<file path="src/rtl/spi_scene_pkg.sv">
// Shared frame layout and FSM encoding for the SPI scene host and the
// frontend receiver, so both ends agree on the 98-bit frame.
package spi_scene_pkg;

  localparam int FRAME_BITS = 98;

  localparam int BG_W   = 6;
  localparam int POLY_W = 12;
  localparam int X_W    = 14;
  localparam int Y_W    = 12;
  localparam int EN_W   = 2;

  localparam int EN_OFF   = 0;
  localparam int V2Y_OFF  = EN_OFF + EN_W;
  localparam int V2X_OFF  = V2Y_OFF + Y_W;
  localparam int V1Y_OFF  = V2X_OFF + X_W;
  localparam int V1X_OFF  = V1Y_OFF + Y_W;
  localparam int V0Y_OFF  = V1X_OFF + X_W;
  localparam int V0X_OFF  = V0Y_OFF + Y_W;
  localparam int POLY_OFF = V0X_OFF + X_W;
  localparam int BG_OFF   = POLY_OFF + POLY_W;

  typedef logic [FRAME_BITS-1:0] frame_t;

  typedef enum logic [2:0] {
    ST_IDLE,
    ST_SETUP,
    ST_SHIFT,
    ST_HOLD,
    ST_GAP
  } state_e;

  function automatic frame_t pack_frame(
    input logic [BG_W-1:0]   bg,
    input logic [POLY_W-1:0] poly,
    input logic [X_W-1:0]    v0x,
    input logic [Y_W-1:0]    v0y,
    input logic [X_W-1:0]    v1x,
    input logic [Y_W-1:0]    v1y,
    input logic [X_W-1:0]    v2x,
    input logic [Y_W-1:0]    v2y,
    input logic [EN_W-1:0]   en
  );
    frame_t f;
    f = '0;
    f[BG_OFF   +: BG_W]   = bg;
    f[POLY_OFF +: POLY_W] = poly;
    f[V0X_OFF  +: X_W]    = v0x;
    f[V0Y_OFF  +: Y_W]    = v0y;
    f[V1X_OFF  +: X_W]    = v1x;
    f[V1Y_OFF  +: Y_W]    = v1y;
    f[V2X_OFF  +: X_W]    = v2x;
    f[V2Y_OFF  +: Y_W]    = v2y;
    f[EN_OFF   +: EN_W]   = en;
    return f;
  endfunction

endpackage

</file>
<file path="src/rtl/spi_scene_host_sck_gen.sv">
// SCK half-period generator: toggles the clock level every CLK_DIV cycles
// and flags the cycle whose closing edge raises or drops SCK.
module spi_sck_gen #(
  parameter int unsigned CLK_DIV = 2
) (
  input  logic clk,
  input  logic rst_n,
  input  logic en_i,
  input  logic clr_i,
  output logic sck_o,
  output logic rise_o,
  output logic fall_o
);

  localparam logic [7:0] LAST = 8'(CLK_DIV - 1);

  logic [7:0] cnt_q, cnt_d;
  logic       sck_q, sck_d;
  logic       wrap;

  assign wrap   = en_i && (cnt_q == LAST);
  assign rise_o = wrap && !sck_q;
  assign fall_o = wrap && sck_q;
  assign sck_o  = sck_q;

  always_comb begin
    cnt_d = cnt_q;
    sck_d = sck_q;
    if (!en_i || clr_i) begin
      cnt_d = '0;
      sck_d = 1'b0;
    end else if (wrap) begin
      cnt_d = '0;
      sck_d = !sck_q;
    end else begin
      cnt_d = cnt_q + 8'd1;
    end
  end

  always_ff @(posedge clk or negedge rst_n) begin
    if (!rst_n) begin
      cnt_q <= '0;
      sck_q <= 1'b0;
    end else begin
      cnt_q <= cnt_d;
      sck_q <= sck_d;
    end
  end

endmodule

</file>
<file path="src/rtl/spi_scene_host.sv">
// SPI mode-0 host: shifts one 98-bit scene frame out on mosi and
// captures the slave's miso stream into rx_frame_out.
import spi_scene_pkg::*;

module spi_scene_host #(
  parameter int unsigned CLK_DIV = 2
) (
  input  logic                  clk,
  input  logic                  rst_n,
  input  logic                  start_in,
  input  logic                  abort_in,
  input  logic [BG_W-1:0]       bg_color_in,
  input  logic [POLY_W-1:0]     poly_color_in,
  input  logic [X_W-1:0]        v0_x_in,
  input  logic [Y_W-1:0]        v0_y_in,
  input  logic [X_W-1:0]        v1_x_in,
  input  logic [Y_W-1:0]        v1_y_in,
  input  logic [X_W-1:0]        v2_x_in,
  input  logic [Y_W-1:0]        v2_y_in,
  input  logic [EN_W-1:0]       poly_enable_in,
  input  logic                  miso_in,
  output logic                  cs_out,
  output logic                  sck_out,
  output logic                  mosi_out,
  output logic                  busy_out,
  output logic                  done_out,
  output logic [FRAME_BITS-1:0] rx_frame_out
);

  localparam logic [7:0] LAST = 8'(CLK_DIV - 1);

  state_e     state_q, state_d;
  logic [6:0] bit_q, bit_d;
  logic [7:0] gap_q, gap_d;
  frame_t     tx_q, tx_d;
  frame_t     rx_q, rx_d;
  frame_t     rxf_q, rxf_d;
  logic       cs_q, cs_d;
  logic       mosi_q, mosi_d;
  logic       busy_q, busy_d;
  logic       done_q, done_d;

  logic sck_en, sck_clr, rise, fall, active_d;

  assign sck_en = (state_q == ST_SETUP) || (state_q == ST_SHIFT) ||
                  (state_q == ST_HOLD);
  // The rise strobe at the end of HOLD is the frame end, not a real edge.
  assign sck_clr = sck_en && (abort_in || ((state_q == ST_HOLD) && rise));

  spi_sck_gen #(
    .CLK_DIV (CLK_DIV)
  ) u_sck (
    .clk    (clk),
    .rst_n  (rst_n),
    .en_i   (sck_en),
    .clr_i  (sck_clr),
    .sck_o  (sck_out),
    .rise_o (rise),
    .fall_o (fall)
  );

  always_comb begin
    state_d = state_q;
    bit_d   = bit_q;
    gap_d   = gap_q;
    tx_d    = tx_q;
    rx_d    = rx_q;
    rxf_d   = rxf_q;
    done_d  = 1'b0;
    if (state_q != ST_GAP) gap_d = '0;
    unique case (state_q)
      ST_IDLE: begin
        if (start_in && !abort_in) begin
          tx_d = pack_frame(bg_color_in, poly_color_in,
                            v0_x_in, v0_y_in, v1_x_in, v1_y_in,
                            v2_x_in, v2_y_in, poly_enable_in);
          state_d = ST_SETUP;
        end
      end
      ST_SETUP: begin
        if (abort_in) begin
          state_d = ST_GAP;
        end else if (rise) begin
          rx_d    = {rx_q[FRAME_BITS-2:0], miso_in};
          bit_d   = 7'(FRAME_BITS - 1);
          state_d = ST_SHIFT;
        end
      end
      ST_SHIFT: begin
        if (abort_in) begin
          state_d = ST_GAP;
        end else if (rise) begin
          rx_d = {rx_q[FRAME_BITS-2:0], miso_in};
        end else if (fall) begin
          if (bit_q == 7'd0) begin
            state_d = ST_HOLD;
          end else begin
            bit_d = bit_q - 7'd1;
            tx_d  = {tx_q[FRAME_BITS-2:0], 1'b0};
          end
        end
      end
      ST_HOLD: begin
        if (abort_in) begin
          state_d = ST_GAP;
        end else if (rise) begin
          rxf_d   = rx_q;
          done_d  = 1'b1;
          state_d = ST_GAP;
        end
      end
      ST_GAP: begin
        if (gap_q == LAST) state_d = ST_IDLE;
        else               gap_d   = gap_q + 8'd1;
      end
      default: state_d = ST_IDLE;
    endcase
    active_d = (state_d == ST_SETUP) || (state_d == ST_SHIFT) ||
               (state_d == ST_HOLD);
    cs_d   = !active_d;
    busy_d = (state_d != ST_IDLE);
    mosi_d = active_d ? tx_d[FRAME_BITS-1] : 1'b0;
  end

  always_ff @(posedge clk or negedge rst_n) begin
    if (!rst_n) begin
      state_q <= ST_IDLE;
      bit_q   <= '0;
      gap_q   <= '0;
      tx_q    <= '0;
      rx_q    <= '0;
      rxf_q   <= '0;
      cs_q    <= 1'b1;
      mosi_q  <= 1'b0;
      busy_q  <= 1'b0;
      done_q  <= 1'b0;
    end else begin
      state_q <= state_d;
      bit_q   <= bit_d;
      gap_q   <= gap_d;
      tx_q    <= tx_d;
      rx_q    <= rx_d;
      rxf_q   <= rxf_d;
      cs_q    <= cs_d;
      mosi_q  <= mosi_d;
      busy_q  <= busy_d;
      done_q  <= done_d;
    end
  end

  assign cs_out       = cs_q;
  assign mosi_out     = mosi_q;
  assign busy_out     = busy_q;
  assign done_out     = done_q;
  assign rx_frame_out = rxf_q;

endmodule

</file>
<file path="config.mk">
export PLATFORM = asap7
export DESIGN_NAME = spi_scene_host
export DESIGN_NICKNAME = d
export VERILOG_FILES = /design/src/rtl/spi_scene_pkg.sv /design/src/rtl/spi_scene_host_sck_gen.sv /design/src/rtl/spi_scene_host.sv
export SDC_FILE = /design/constraint.sdc
export NUM_CORES = 1
export LEC_CHECK = 0
export ABC_CLOCK_PERIOD_IN_PS = 961
export BUFFER_PORTS_ARGS = -buffer_cell BUFx2_ASAP7_75t_R
export CAP_MARGIN = 20
export CORE_ASPECT_RATIO = 1.75
export CORE_MARGIN = 0.5
export CORE_UTILIZATION = 45
export CORNER = TC
export CTS_BUF_LIST = BUFx16f_ASAP7_75t_R
export CTS_CLUSTER_SIZE = 8
export DETAILED_ROUTE_END_ITERATION = 10
export HOLD_SLACK_MARGIN = 3.0
export MAX_ROUTING_LAYER = M5
export PLACE_DENSITY_LB_ADDON = 0.1
export REMOVE_ABC_BUFFERS = 1
export SYNTH_ARGS = -nofsm -noshare
export SYNTH_HDL_FRONTEND = slang
export SYNTH_HIERARCHICAL = 1
export SYNTH_MINIMUM_KEEP_SIZE = 0
export SYNTH_SLANG_ARGS = --single-unit
</file>
<file path="constraint.sdc">
# times in ps, capacitances in fF
create_clock -name clk -period 961 [get_ports clk]
set_clock_uncertainty 5 [all_clocks]
set_input_delay 192.2 -clock clk [delete_from_list [all_inputs] [get_ports clk]]
set_output_delay 192.2 -clock clk [all_outputs]
set_load 0.5 [all_outputs]
</file>
# == Yosys cells after proc, flatten, opt, wreduce, memory -nomap -nowiden ==
# Index checks and enable logic that the tools add are counted.
# classes
n_addsub,3
eq_ne,17
n_mux,35
bitwise_logic,1
reduce_logical,27
# ops
op,n
2-to-1 mux 98 bit,5
one-hot mux 98 bit (2 select lines),1
2-to-1 mux 7 bit,6
2-to-1 mux 8 bit,5
2-to-1 mux 3 bit,10
adder 8 x 1 -> 8 bit (second input constant),2
equality test 8 x 1 -> 1 bit (second input constant),2
one-hot mux 3 bit (5 select lines),1
!= test 2 bit (second input constant),7
one-hot mux 7 bit (2 select lines),1
equality test 3 x 2 -> 1 bit (second input constant),4
zero test 7 bit,1
AND reduction 7 bit,1
subtractor 7 x 1 -> 7 bit (second input constant),1
equality test 3 x 1 -> 1 bit (second input constant),2
logical AND 1 bit,6
logical OR 1 bit,6
2-to-1 mux 1 bit,6
AND reduction 3 bit,2
AND reduction 6 bit,1
nonzero test 2 bit,3
zero test 1 bit,4
equality test 3 bit (second input constant),1
zero test 3 bit,1
4 further kinds,4
# totals
register_bits,325
inputBits,103
output_inout_bits,103

# == Depth between registers and ports, before layout ==
# Gate-level depths: netlist of the first run.
# logic_depth
word_depth,13
mapped_depth,14
ltp_nobuf,10

# == Cells and area by module ==
# Netlist of the first run, hierarchy kept.
# by_module_without_submodules
module,n_inst,cells_each,area_each_um2,seq_area_each_um2
spi_scene_host,1,1285,208.261,119.789
spi_sck_gen,1,43,6.474,3.412

# == Least setup slack after synthesis of the first run ==
# Ideal clock, no wire load.
# synth_timing
kind,reg-to-reg
startpoint,register state_q[2]
endpoint,register u_sck.cnt_q[7]
setup_ps,7.7
arrival_time_ps,439.9
required_ps,948.3
slack_ps,508.5
stages_incl_launch_ff,14
n_path_buf,4
cell_sequence,DFFASRHQNx1 > BUFx2 > AND2x2 > AND3x1 > AND4x1 > AND2x2 > AND5x1 > BUFx3 > BUFx3 > BUFx2 > AO21x1 > INVx1 > AND2x2 > AND2x4
# synth_between
elab_chain_len,10
word_cells_on_any_way,14
classes_between,3 x eq/ne; 2 x mux; 9 x reduce/logical
# synth_rtl
item,line,text
"start, declared",spi_scene_host.sv:32,"state_e state_q, state_d;"
"start signal, assigned",spi_scene_host.sv:138,state_q <= state_d;
equality test 3 x 1 -> 1 bit / equality test 3 x 2 -> 1 bit (equally long branches),spi_scene_host.sv:45,assign sck_en = (state_q == ST_SETUP) || (state_q == ST_SHIFT) ||
logical OR 1 bit,spi_scene_host.sv:45,
logical OR 1 bit (*),spi_scene_host.sv:45,
net sck_en,spi_scene_host.sv:43,"logic sck_en, sck_clr, rise, fall, active_d;"
logical AND 1 bit (*),spi_scene_host_sck_gen.sv:21,assign wrap = en_i && (cnt_q == LAST);
logical AND 1 bit (*),spi_scene_host_sck_gen.sv:22,assign rise_o = wrap && !sck_q;
net rise,spi_scene_host.sv:43,
logical AND 1 bit (*),spi_scene_host.sv:48,assign sck_clr = sck_en && (abort_in || ((state_q == ST_HOLD) && rise));
logical OR 1 bit (*),spi_scene_host.sv:48,
logical AND 1 bit (*),spi_scene_host.sv:48,
net sck_clr,spi_scene_host.sv:43,
logical OR 1 bit (*),spi_scene_host_sck_gen.sv:29,if (!en_i || clr_i) begin
2-to-1 mux 8 bit (*),spi_scene_host_sck_gen.sv:29,
net u_sck.cnt_d[7],spi_scene_host_sck_gen.sv:17,"logic [7:0] cnt_q, cnt_d;"
"end signal, assigned",spi_scene_host_sck_gen.sv:45,cnt_q <= cnt_d;
"end, declared",spi_scene_host_sck_gen.sv:17,
# Mark *: on every way through the listed nets, which the timed path passes. The rest lies on a longest branch.
# A chain may end at the register's enable or synchronous reset.

# == Worst setup path after layout of the first run ==
# layout_timing
startpoint,register state_q[0]
endpoint,register tx_q[29]
# layout_between
elab_chain_len,7
word_cells_on_any_way,17
classes_between,8 x eq/ne; 1 x mux; 8 x reduce/logical
# layout_rtl
item,line,text
equality test 3 x 1 -> 1 bit / equality test 3 x 2 -> 1 bit (equally long branches),spi_scene_host.sv:45,
logical OR 1 bit,spi_scene_host.sv:45,
logical OR 1 bit (*),spi_scene_host.sv:45,
net sck_en,spi_scene_host.sv:43,
logical AND 1 bit (*),spi_scene_host_sck_gen.sv:21,
logical AND 1 bit (*),spi_scene_host_sck_gen.sv:23,assign fall_o = wrap && sck_q;
net fall,spi_scene_host.sv:43,
!= test 2 bit (no source line) (*),n/a,
AND reduction 6 bit (no source line) (*),n/a,
"end signal, assigned",spi_scene_host.sv:141,tx_q <= tx_d;
"end, declared",spi_scene_host.sv:35,"frame_t tx_q, tx_d;"
# Marks and branches as above.

==> qor.csv, run 1 <==
stage;metric;value;unit
status;outcome;completed;
cells_and_area;fin_area;260;um2
sta;tns;0;ps
placement;place.port_buffers;205;
die;fp.coreArea;471;um2
power_and_ir_drop;vdd_drop_max;2.18;mV
route;drt-total-wl;3.71;mm
power_and_ir_drop;power.density;4330;nW/um2
logic_synthesis;async_flop_share;100;%
hold_path;whs_path_depth;1;
cells_and_area;drive_gt1_share;34.3;%
clock_tree;clk_pin_slew;10;ps
die;rows;106;
critical_path;r2r_setup_slack;316;ps
clock_tree;post_cts_resized;0;
cells_and_area;area_delta_synth_final;21.0;%
logic_synthesis;yosys_warnings;33;
global_routing;grt_pass1_wl;6.06;mm
sta;relSlewSlack;6.24;%
route;first_pass_iters;4;
critical_path;cp-end-kind;flip-flop;
run;max_cap_violations;0;
placement;placed_area;245;um2
sta;fin_crit_sh;67.1;%
placement;post-place-ws;337;ps
hold_path;min_path_type;reg -> reg;
route;final_antenna_net_count;0;
global_routing;grt_busiest_layer;M2;
logic_synthesis;ys_seq_area_share;57.4;%
route;drc;0;
clock_tree;tritoncts;done;
clock_tree;cts_buffers;46;
cells_and_area;n_antenna_cell;0;
sta;hold_viol_final;0;
sta;drv_slew;0;
logic_synthesis;synth.distinct_cells;40;
route;drtIter0Drc;329;
cells_and_area;final_core_utilization;55.1;%
logic_synthesis;ys_ff_latch;325;
critical_path;start_kind;flip-flop;
route;wire_per_inst;1.81;um
clock_tree;insertion_delay;77;ps
critical_path;r2r_start;state_q[0];
logic_synthesis;syn_inst;1328;
global_routing;first_global_vias;12600;
sta;finalWorstSetupSlack;316;ps
clock_tree;htreeDepth;2;
die;die_area;524;um2
cells_and_area;fillers;2510;
global_routing;grt_util_all_layers;11.3;%
logic_synthesis;ys_top_cells_by_area;DFFASRHQNx1 (57%), AND2x2 (8.2%), AOI21x1 (5.4%), OA21x2 (4.8%), NAND2x1 (4.5%);
critical_path;timing.rr.end;tx_q[29];
hold_path;holdCritStartpoint;rx_q[97];
critical_path;worstPathRequired;1008;ps
clock_tree;postCtsSetupBuffers;0;
sta;worst_pin_slew;300;ps
global_routing;use_m3;17.2;%
logic_synthesis;syn_area_per_cell;0.162;um2
logic_synthesis;ys.flop_type;DFFASRHQNx1;
placement;hpwl;2.46;mm
global_routing;grt_overflow;0;
cells_and_area;nNetsFinal;1939;
critical_path;path_max_fanout;74;
clock_tree;root_buffer;BUFx16f;
global_routing;grtUsagem4;2.65;%
clock_tree;cts_num_sinks;325;
global_routing;grt_max_degree;137;
die;start_util;45.6;%
logic_synthesis;synth_top_area_share;57.4;%
die;io_pins;206;
clock_tree;postCtsHoldBufs;0;
placement;gp_congestion;0.613;
sta;timing.fmax;1550;MHz
route;viasPerCell;6.43;
logic_synthesis;synth_area_leader_cell;DFFASRHQNx1;
sta;setup_viol;0;
sta;rsz0062_at_grt;false;
clock_tree;clock_path_buffers;3;
power_and_ir_drop;total_leakage_power;201;nW
route;vias;13200;
critical_path;arrival;692;ps
critical_path;critPathKind;reg -> reg;
die;fp.dieH;29.9;um
hold_path;hold_end;rx_q[97];
global_routing;m2_usage;20.7;%
sta;layout_min_cycle_time;645;ps
critical_path;ff2ff_path_depth;9;
die;die_x;17.5;um
logic_synthesis;synth_area;215;um2
## sequential cells by signal, summed over array words and instances (netlist names)
signal and count:
u_sck/sck_o 1, done_out 1, cs_out 1, gap_q 8, rx_frame_out 98, tx_q 98
bit_q 7, rx_q 98, mosi_out 1, state_q 3, u_sck/cnt_q 8, busy_out 1
## worst max path at each step
stage / from / cells after the start / to / slack, ps
finish: state_q[0] / 9 / tx_q[29] / 316
global route: state_q[0] / 9 / tx_q[29] / 298
CTS: state_q[0] / 9 / tx_q[80] / 339
detailed placement: state_q[0] / 9 / tx_q[80] / 337
global placement: state_q[0] / 9 / tx_q[79] / 347
floorplan: state_q[0] / 8 / busy_out / -164
## kinds of logic after synthesis
logic type | count (synthesis) | synth area share [%]
XOR/XNOR | 8 | 0.598
AND/OR/NAND/NOR | 371 | 15.6
other | 2 | 0.0407
flip-flops | 325 | 57.4
AO/OA/AOI/OAI | 320 | 18.6
buffers and inverters | 302 | 7.76
## layout by cell type, fill, tap and decap left out, types with 6 or more instances in the layout
master / Yosys / routed
AND3x1: 22 / 22
AND4x1: 8 / 8
INVx1: 221 / 221
AND2x2: 201 / 201
TIEHIx1: 2 / 325
AO221x2: 37 / 37
AOI21x1: 100 / 100
XOR2x2: 6 / 6
BUFx3: 15 / 7
OR3x1: 7 / 7
NAND2x1: 111 / 111
DFFASRHQNx1: 325 / 325
AO221x1: 62 / 62
OA21x2: 100 / 100
BUFx16f: 0 / 47
BUFx2: 50 / 204
## area by class of cell
cell class / instances / area [um2] / area share [%]
Sequential cell: 325 / 123 / 47.4
Multi-Input combinational cell: 699 / 74.8 / 28.8
Timing Repair Buffer: 217 / 16.5 / 6.35
Clock buffer: 47 / 15.1 / 5.80
Tie cell: 325 / 14.2 / 5.47
Inverter: 222 / 9.72 / 3.74
Tap cell: 212 / 6.18 / 2.38
Clock inverter: 2 / 0.204 / 0.0785
## worst max-delay path, stage by stage, from the launching register on
cell         delay [ps]
DFFASRHQNx1         112
NAND2x2              41
AND2x2               36
AND3x1               26
AND4x1               40
AND2x2               27
AND5x2               52
AND3x1               96
BUFx3                82
AO221x2              60
## per-stage QoR
| stage | total power, mW | hold WS (ps) | std cells |
|---|---|---|---|
| after global routing | 1.16 | 57.7 | 2049 |
| after global placement | 0.624 | 54.8 | 2000 |
| after floorplan | 0.589 | 53.3 | 1571 |
| after CTS | 1.13 | 55.3 | 2049 |
| after detailed placement | 0.627 | 55.4 | 2000 |
| final | 1.12 | 55.0 | 2049 |
## Yosys cell counts, drive strengths merged, types with 2 or more instances
cell type and number:
AO221 99, AO31 2, NAND2 112, AND4 8
OR3 7, AO21 5, INV 222, BUF 80
DFFASRHQN 325, AOI211 2, AND2 202, AND3 23
NOR2 2, OR5 6, OA31 3, OAI21 4
AND5 4, XOR2 6, OR2 3, XNOR2 2
AOI21 100, OR4 3, TIEHI 2, OA21 100
## power breakdown
group / internal, mW / switching, mW / total, mW
clock: 0.333 / 0.169 / 0.502
sequential: 0.408 / 0.0278 / 0.436
combinational: 0.0889 / 0.0976 / 0.187
total: 0.830 / 0.294 / 1.12
## routing by layer
metal	vias up	routed length, um	share of wire (%)
M1	4983	-	-
M2	7491	1430	39
M3	592	1820	49
M4	113	335	9.0
M5	0	120	3.2
M6	0	0	0
M7	-	0	0
No activity file was read; power rests on OpenSTA's default activity.
==> run 2: changes to the inputs <==
ABC_CLOCK_PERIOD_IN_PS = 671   (was 961)
clock period = 671 ps   (was 961 ps; I/O delays follow)
==> run 2 against run 1 <==
Register-to-register slack got worse by 220 ps. Total power grew 42%. Wire length increased by 1.9%. First-iteration DRC count decreased by 2.1%. Cell count is 0.29% higher. Non-clock buffer count increased by 7. Fmax up 13%. Combinational power grew 43%. Clock-buffer cell count decreased by 1. Setup slack worse by 220 ps. Global-route usage rose by 0.14 points. Largest power group unchanged.
==> qor.csv, run 2 (same netlist as run 1, synthesis figures left out) <==
stage;metric;value;unit;change
cells_and_area;fillers;2465;;was 2510
power_and_ir_drop;vdd_drop_max;3.49;mV;was 2.18 mV
sta;rsz0062_at_grt;false;;unchanged
sta;finalWorstSetupSlack;98.5;ps;was 316 ps
global_routing;first_global_vias;12400;;was 12600
placement;hpwl;2.54;mm;was 2.46 mm
global_routing;grt_util_all_layers;11.4;%;was 11.3%
power_and_ir_drop;total_leakage_power;202;nW;was 201 nW
die;fp.coreArea;471;um2;unchanged
global_routing;grt_overflow;0;;unchanged
critical_path;r2r_setup_slack;98;ps;was 316 ps
cells_and_area;layout_common_cells;DFFASRHQNx1 (325), TIEHIx1 (325), INVx1 (221), BUFx2 (204), AND2x2 (201);;unchanged
cells_and_area;drive_gt1_share;34.5;%;was 34.3%
clock_tree;clk_pin_slew;9;ps;was 10 ps
placement;placed_area;245;um2;about the same
hold_path;whs_path_depth;1;;unchanged
die;rows;106;;unchanged
route;drt-total-wl;3.78;mm;was 3.71 mm
clock_tree;post_cts_resized;0;;unchanged
sta;layout_min_cycle_time;573;ps;was 645 ps
clock_tree;postCtsHoldBufs;0;;unchanged
sta;fin_crit_sh;85.3;%;was 67.1%
route;vias;13200;;about the same
route;drtIter0Drc;322;;was 329
cells_and_area;fin_area;261;um2;was 260 um2
route;first_pass_iters;4;;unchanged
global_routing;grt_pass1_wl;6.10;mm;was 6.06 mm
critical_path;crit_start;state_q[0];;unchanged
critical_path;start_kind;flip-flop;;unchanged
route;drc;0;;unchanged
cells_and_area;area_delta_synth_final;21.4;%;was 21.0%
sta;timing.fmax;1750;MHz;was 1550 MHz
critical_path;critPathMaxStageDelay;114;ps;was 112 ps
sta;setup_viol;0;;unchanged
critical_path;timing.rr.end;tx_q[79];;was tx_q[29]
route;viasPerCell;6.44;;was 6.43
power_and_ir_drop;power.density;6150;nW/um2;was 4330 nW/um2
die;io_pins;206;;unchanged
hold_path;min_path_type;reg -> reg;;unchanged
placement;place.port_buffers;205;;unchanged
die;start_util;45.6;%;unchanged
placement;post-place-ws;152;ps;was 337 ps
route;final_antenna_net_count;0;;unchanged
die;die_x;17.5;um;unchanged
clock_tree;insertion_delay;74;ps;was 77 ps
clock_tree;cts_buffers;46;;unchanged
sta;worst_pin_slew;299;ps;was 300 ps
placement;placed_cells;2007;;was 2000
critical_path;cp-end-kind;flip-flop;;unchanged
cells_and_area;n_antenna_cell;0;;unchanged
critical_path;worstPathRequired;717;ps;was 1008 ps
critical_path;arrival;619;ps;was 692 ps
cells_and_area;nNetsFinal;1946;;was 1939
sta;tns;0;ps;unchanged
critical_path;path_max_fanout;100;;was 74
critical_path;path_cells;NAND2x2, AND2x2, AND3x1, AND4x1, AND2x2, AND5x2, AND3x1, BUFx6f, AO221x2;;was NAND2x2, AND2x2, AND3x1, AND4x1, AND2x2, AND5x2, AND3x1, BUFx3, AO221x2
sta;fin_hold_ws;54.6;ps;was 55.0 ps
global_routing;grt_max_degree;118;;was 137
sta;drv_slew;0;;unchanged
die;fp.dieH;29.9;um;unchanged
clock_tree;htreeDepth;2;;unchanged
sta;relSlewSlack;6.59;%;was 6.24%
critical_path;ff2ff_path_depth;9;;unchanged
cells_and_area;fin_cells;2055;;was 2049
sta;hold_viol_final;0;;unchanged
hold_path;hold_end;rx_q[97];;unchanged
hold_path;holdCritStartpoint;rx_q[97];;unchanged
status;outcome;completed;;unchanged
clock_tree;root_buffer;BUFx16f;;unchanged
placement;gp_congestion;0.582;;was 0.613
clock_tree;clock_path_buffers;3;;unchanged
route;wire_per_inst;1.84;um;was 1.81 um
clock_tree;tritoncts;done;;unchanged
critical_path;critPathKind;reg -> reg;;unchanged
clock_tree;cts_num_sinks;325;;unchanged
clock_tree;postCtsSetupBuffers;0;;unchanged
critical_path;r2r_start;state_q[0];;unchanged
critical_path;critPathSlowestCell;DFFASRHQNx1;;unchanged
run;max_cap_violations;0;;unchanged
die;die_area;524;um2;unchanged
[run 2: how the worst max path moves through the flow]
stage	slack [ps]	cells after the start	to
after global routing	90	9	tx_q[27]
final	98	9	tx_q[79]
after detailed placement	152	9	tx_q[26]
after global placement	161	9	tx_q[28]
after floorplan	-454	8	busy_out
after CTS	146	9	tx_q[84]
[run 2: layer usage]
| metal | routed length, um | global-route usage, % | share of wire, % |
|---|---|---|---|
| M4 | 310 | 2.22 | 8.2 |
| M7 | 0 | - | 0 |
| M5 | 117 | 2.24 | 3.1 |
| M3 | 1870 | 17.5 | 50 |
| M2 | 1480 | 21.3 | 39 |
| M6 | 0 | - | 0 |
[run 2: cell type report]
| type | count | area [um2] | area share (%) |
|---|---|---|---|
| Sequential cell | 325 | 123 | 47.3 |
| Multi-Input combinational cell | 699 | 74.8 | 28.7 |
| Tap cell | 212 | 6.18 | 2.37 |
| Inverter | 222 | 9.72 | 3.73 |
| Tie cell | 325 | 14.2 | 5.46 |
| Timing Repair Buffer | 224 | 17.3 | 6.64 |
| Clock inverter | 2 | 0.437 | 0.168 |
| Clock buffer | 46 | 14.8 | 5.66 |
[run 2: per-stage QoR]
stage / total power [mW] / util [%]
5_1_grt: 1.65 / 55.3
6_report: 1.60 / 55.3
4_1_cts: 1.61 / 55.3
3_5_place_dp: 0.898 / 52.1
3_3_place_gp: 0.895 / 52.1
2_1_floorplan: 0.844 / -
[run 2: power breakdown]
group	switching [mW]	internal, mW
registers	0.0397	0.584
clock network	0.241	0.468
logic	0.140	0.128
total	0.421	1.18
[run 2: critical path, delay by kind of cell, from the launching register on]
kind                   cells  cell delay (ps)
and+or+nand+nor            7              257
AOI/OAI and AO/OA          1               66
buffers and inverters      1               30
DFF                        1              114
==> run 3: changes to the inputs <==
CORE_ASPECT_RATIO = 1.4   (was 1.75)
==> run 3 against run 2 <==
First-iteration DRC count is 13% higher. Fmax is 8.9% higher. Register-to-register slack better by 47 ps. Clock power is 2% higher. Sequential share of layout area is 0.11 points higher. Wire length is 0.61% higher. Global-route usage is 0.14 points higher. Design area is 0.23% lower. Sequential cell count stayed put. Via count is 0.57% higher. Critical path type unchanged. Critical endpoint is now tx_q[25]. Highest routed layer unchanged.
==> qor.csv, run 3 (same netlist as run 1, synthesis figures left out) <==
stage;metric;value;unit;change
critical_path;crit_top_cell;AND2x2;;
critical_path;critPathSlowestCell;DFFASRHQNx1;;unchanged
sta;worst_pin_slew;196;ps;was 299 ps
critical_path;start_kind;flip-flop;;unchanged
global_routing;grt_overflow;0;;unchanged
sta;fin_crit_sh;78.3;%;was 85.3%
placement;gp_congestion;0.588;;was 0.582
placement;hpwl;2.51;mm;was 2.54 mm
route;drtIter0Drc;364;;was 322
power_and_ir_drop;finalPower;1.61;mW;was 1.60 mW
cells_and_area;nNetsFinal;1946;;unchanged
die;die_x;19.5;um;was 17.5 um
power_and_ir_drop;total_leakage_power;202;nW;about the same
critical_path;cp-end-kind;flip-flop;;unchanged
global_routing;m2_usage;20.7;%;was 21.3%
route;wire_per_inst;1.87;um;was 1.84 um
route;first_pass_iters;4;;unchanged
clock_tree;clock_path_buffers;3;;unchanged
placement;place.port_buffers;205;;unchanged
clock_tree;postCtsSetupBuffers;0;;unchanged
power_and_ir_drop;switching_power;423;uW;was 421 uW
cells_and_area;fillers;2521;;was 2465
cells_and_area;area_delta_synth_final;21.1;%;was 21.4%
global_routing;use_m3;17.5;%;about the same
route;drc;0;;unchanged
sta;relSlewSlack;38.9;%;was 6.59%
route;final_antenna_net_count;0;;unchanged
power_and_ir_drop;sw_frac_of_total;26.2;%;was 26.3%
power_and_ir_drop;intPower;1.19;mW;was 1.18 mW
critical_path;cp_num_buf_inv;2;;was 1
global_routing;grt_max_degree;108;;was 118
cells_and_area;multi_input_comb_area;74.8;um2;unchanged
die;die_area;522;um2;was 524 um2
status;outcome;completed;;unchanged
global_routing;grt_pass1_wl;6.23;mm;was 6.10 mm
die;rows;95;;was 106
critical_path;critPathKind;reg -> reg;;unchanged
clock_tree;clk_pin_slew;10;ps;was 9 ps
global_routing;grt_util_all_layers;11.5;%;was 11.4%
critical_path;path_max_fanout;37;;was 100
die;io_pins;206;;unchanged
critical_path;worstPathRequired;732;ps;was 717 ps
clock_tree;cts_num_sinks;325;;unchanged
hold_path;min_path_type;reg -> reg;;unchanged
power_and_ir_drop;p_seq_share;38.5;%;was 39.0%
route;drt-total-wl;3.80;mm;was 3.78 mm
power_and_ir_drop;clockPowerShare;44.7;%;was 44.3%
clock_tree;insertion_delay;77;ps;was 74 ps
power_and_ir_drop;comb_power_share;16.8;%;was 16.7%
cells_and_area;n_antenna_cell;0;;unchanged
power_and_ir_drop;vdd_drop_max;2.71;mV;was 3.49 mV
cells_and_area;layout_common_cells;DFFASRHQNx1 (325), TIEHIx1 (325), INVx1 (221), BUFx2 (204), AND2x2 (201);;unchanged
clock_tree;htreeDepth;2;;unchanged
critical_path;arrival;586;ps;was 619 ps
critical_path;path_delay_family;simple AND/OR/NAND/NOR gates;;unchanged
die;fp.dieH;26.8;um;was 29.9 um
die;start_util;45.5;%;was 45.6%
die;fp.coreArea;472;um2;was 471 um2
run;max_cap_violations;0;;unchanged
cells_and_area;drive_gt1_share;34.5;%;about the same
sta;timing.fmax;1900;MHz;was 1750 MHz
clock_tree;tritoncts;done;;unchanged
sta;drv_slew;0;;unchanged
power_and_ir_drop;power.density;6210;nW/um2;was 6150 nW/um2
cells_and_area;final_core_utilization;55.0;%;was 55.3%
route;vias;13300;;was 13200
global_routing;first_global_vias;12600;;was 12400
clock_tree;postCtsHoldBufs;0;;unchanged
route;viasPerCell;6.55;;was 6.44
sta;setup_viol;0;;unchanged
sta;hold_viol_final;0;;unchanged
clock_tree;cts_buffers;46;;unchanged
sta;rsz0062_at_grt;false;;unchanged
clock_tree;post_cts_resized;0;;unchanged
clock_tree;root_buffer;BUFx16f;;unchanged
sta;layout_min_cycle_time;526;ps;was 573 ps
global_routing;grtUsagem4;3.53;%;was 2.22%
cells_and_area;seqCellArea;123;um2;unchanged
sta;tns;0;ps;unchanged
critical_path;path_cells;NAND2x2, AND2x2, AND3x1, AND4x1, AND2x2, INVx1, OR5x1, OA31x2, BUFx3, AO221x2;;was NAND2x2, AND2x2, AND3x1, AND4x1, AND2x2, AND5x2, AND3x1, BUFx6f, AO221x2
critical_path;critPathMaxStageDelay;88;ps;was 114 ps
global_routing;grt_busiest_layer;M2;;unchanged
-- run 3: cell types whose count changed in the layout (fill, tap and decap cells not counted), sizes merged --
cell	previous run	this run
CKINVDC	1	0
BUF	270	271
INV	223	224
-- run 3: final cells by class --
class	instances	share of cell area, %
Clock buffer	47	5.80
Clock inverter	2	0.0785
Inverter	222	3.74
Multi-Input combinational cell	699	28.8
Sequential cell	325	47.4
Tap cell	190	2.13
Tie cell	325	5.47
Timing Repair Buffer	224	6.63
-- run 3: per-stage QoR --
| stage | cell area, um2 | std cells | hold WS [ps] | setup slack (ps) |
|---|---|---|---|---|
| after floorplan | 222 | 1571 | 53.3 | -454 |
| after global placement | 245 | 1985 | 55.2 | 164 |
| after detailed placement | 245 | 1985 | 56.4 | 162 |
| after CTS | 260 | 2034 | 56.2 | 156 |
| after global routing | 260 | 2034 | 58.4 | 128 |
| final | 260 | 2034 | 55.7 | 145 |
-- run 3: path summary, 6_finish.rpt --
kind / startpoint / to / slack (ps) / cells past startpoint
worst min-delay path: rx_q[97] / rx_q[97] / 56 / 1
max in group asynchronous: rst_n / bit_q[1] / 423 / 2
worst min register to register: rx_q[97] / rx_q[97] / 56 / 1
min in group asynchronous: rst_n / rx_frame_out[37] / 68 / 1
worst max-delay path: state_q[1] / tx_q[25] / 145 / 10
worst max register to register: state_q[1] / tx_q[25] / 145 / 10
-- run 3: metal layers --
layer  part of all wire, %  wire length, um
M2                      39             1470
M3                      49             1860
M4                     9.3              354
M5                     2.9              110
M6                       0                0
M7                       0                0
-- run 3: worst register-to-register path, stage by stage (launching register included) --
cell	delay (ps)
DFFASRHQNx1	88
NAND2x2	36
AND2x2	35
AND3x1	27
AND4x1	42
AND2x2	29
INVx1	12
OR5x1	56
OA31x2	60
BUFx3	66
AO221x2	61
-- run 3: power by group through the flow --
stage / registers, mW / logic, mW / clock network, mW
5_1_grt: 0.626 / 0.289 / 0.750
2_1_floorplan: 0.624 / 0.219 / 0
4_1_cts: 0.622 / 0.271 / 0.729
3_3_place_gp: 0.627 / 0.268 / 0
6_report: 0.621 / 0.271 / 0.721
3_5_place_dp: 0.627 / 0.272 / 0
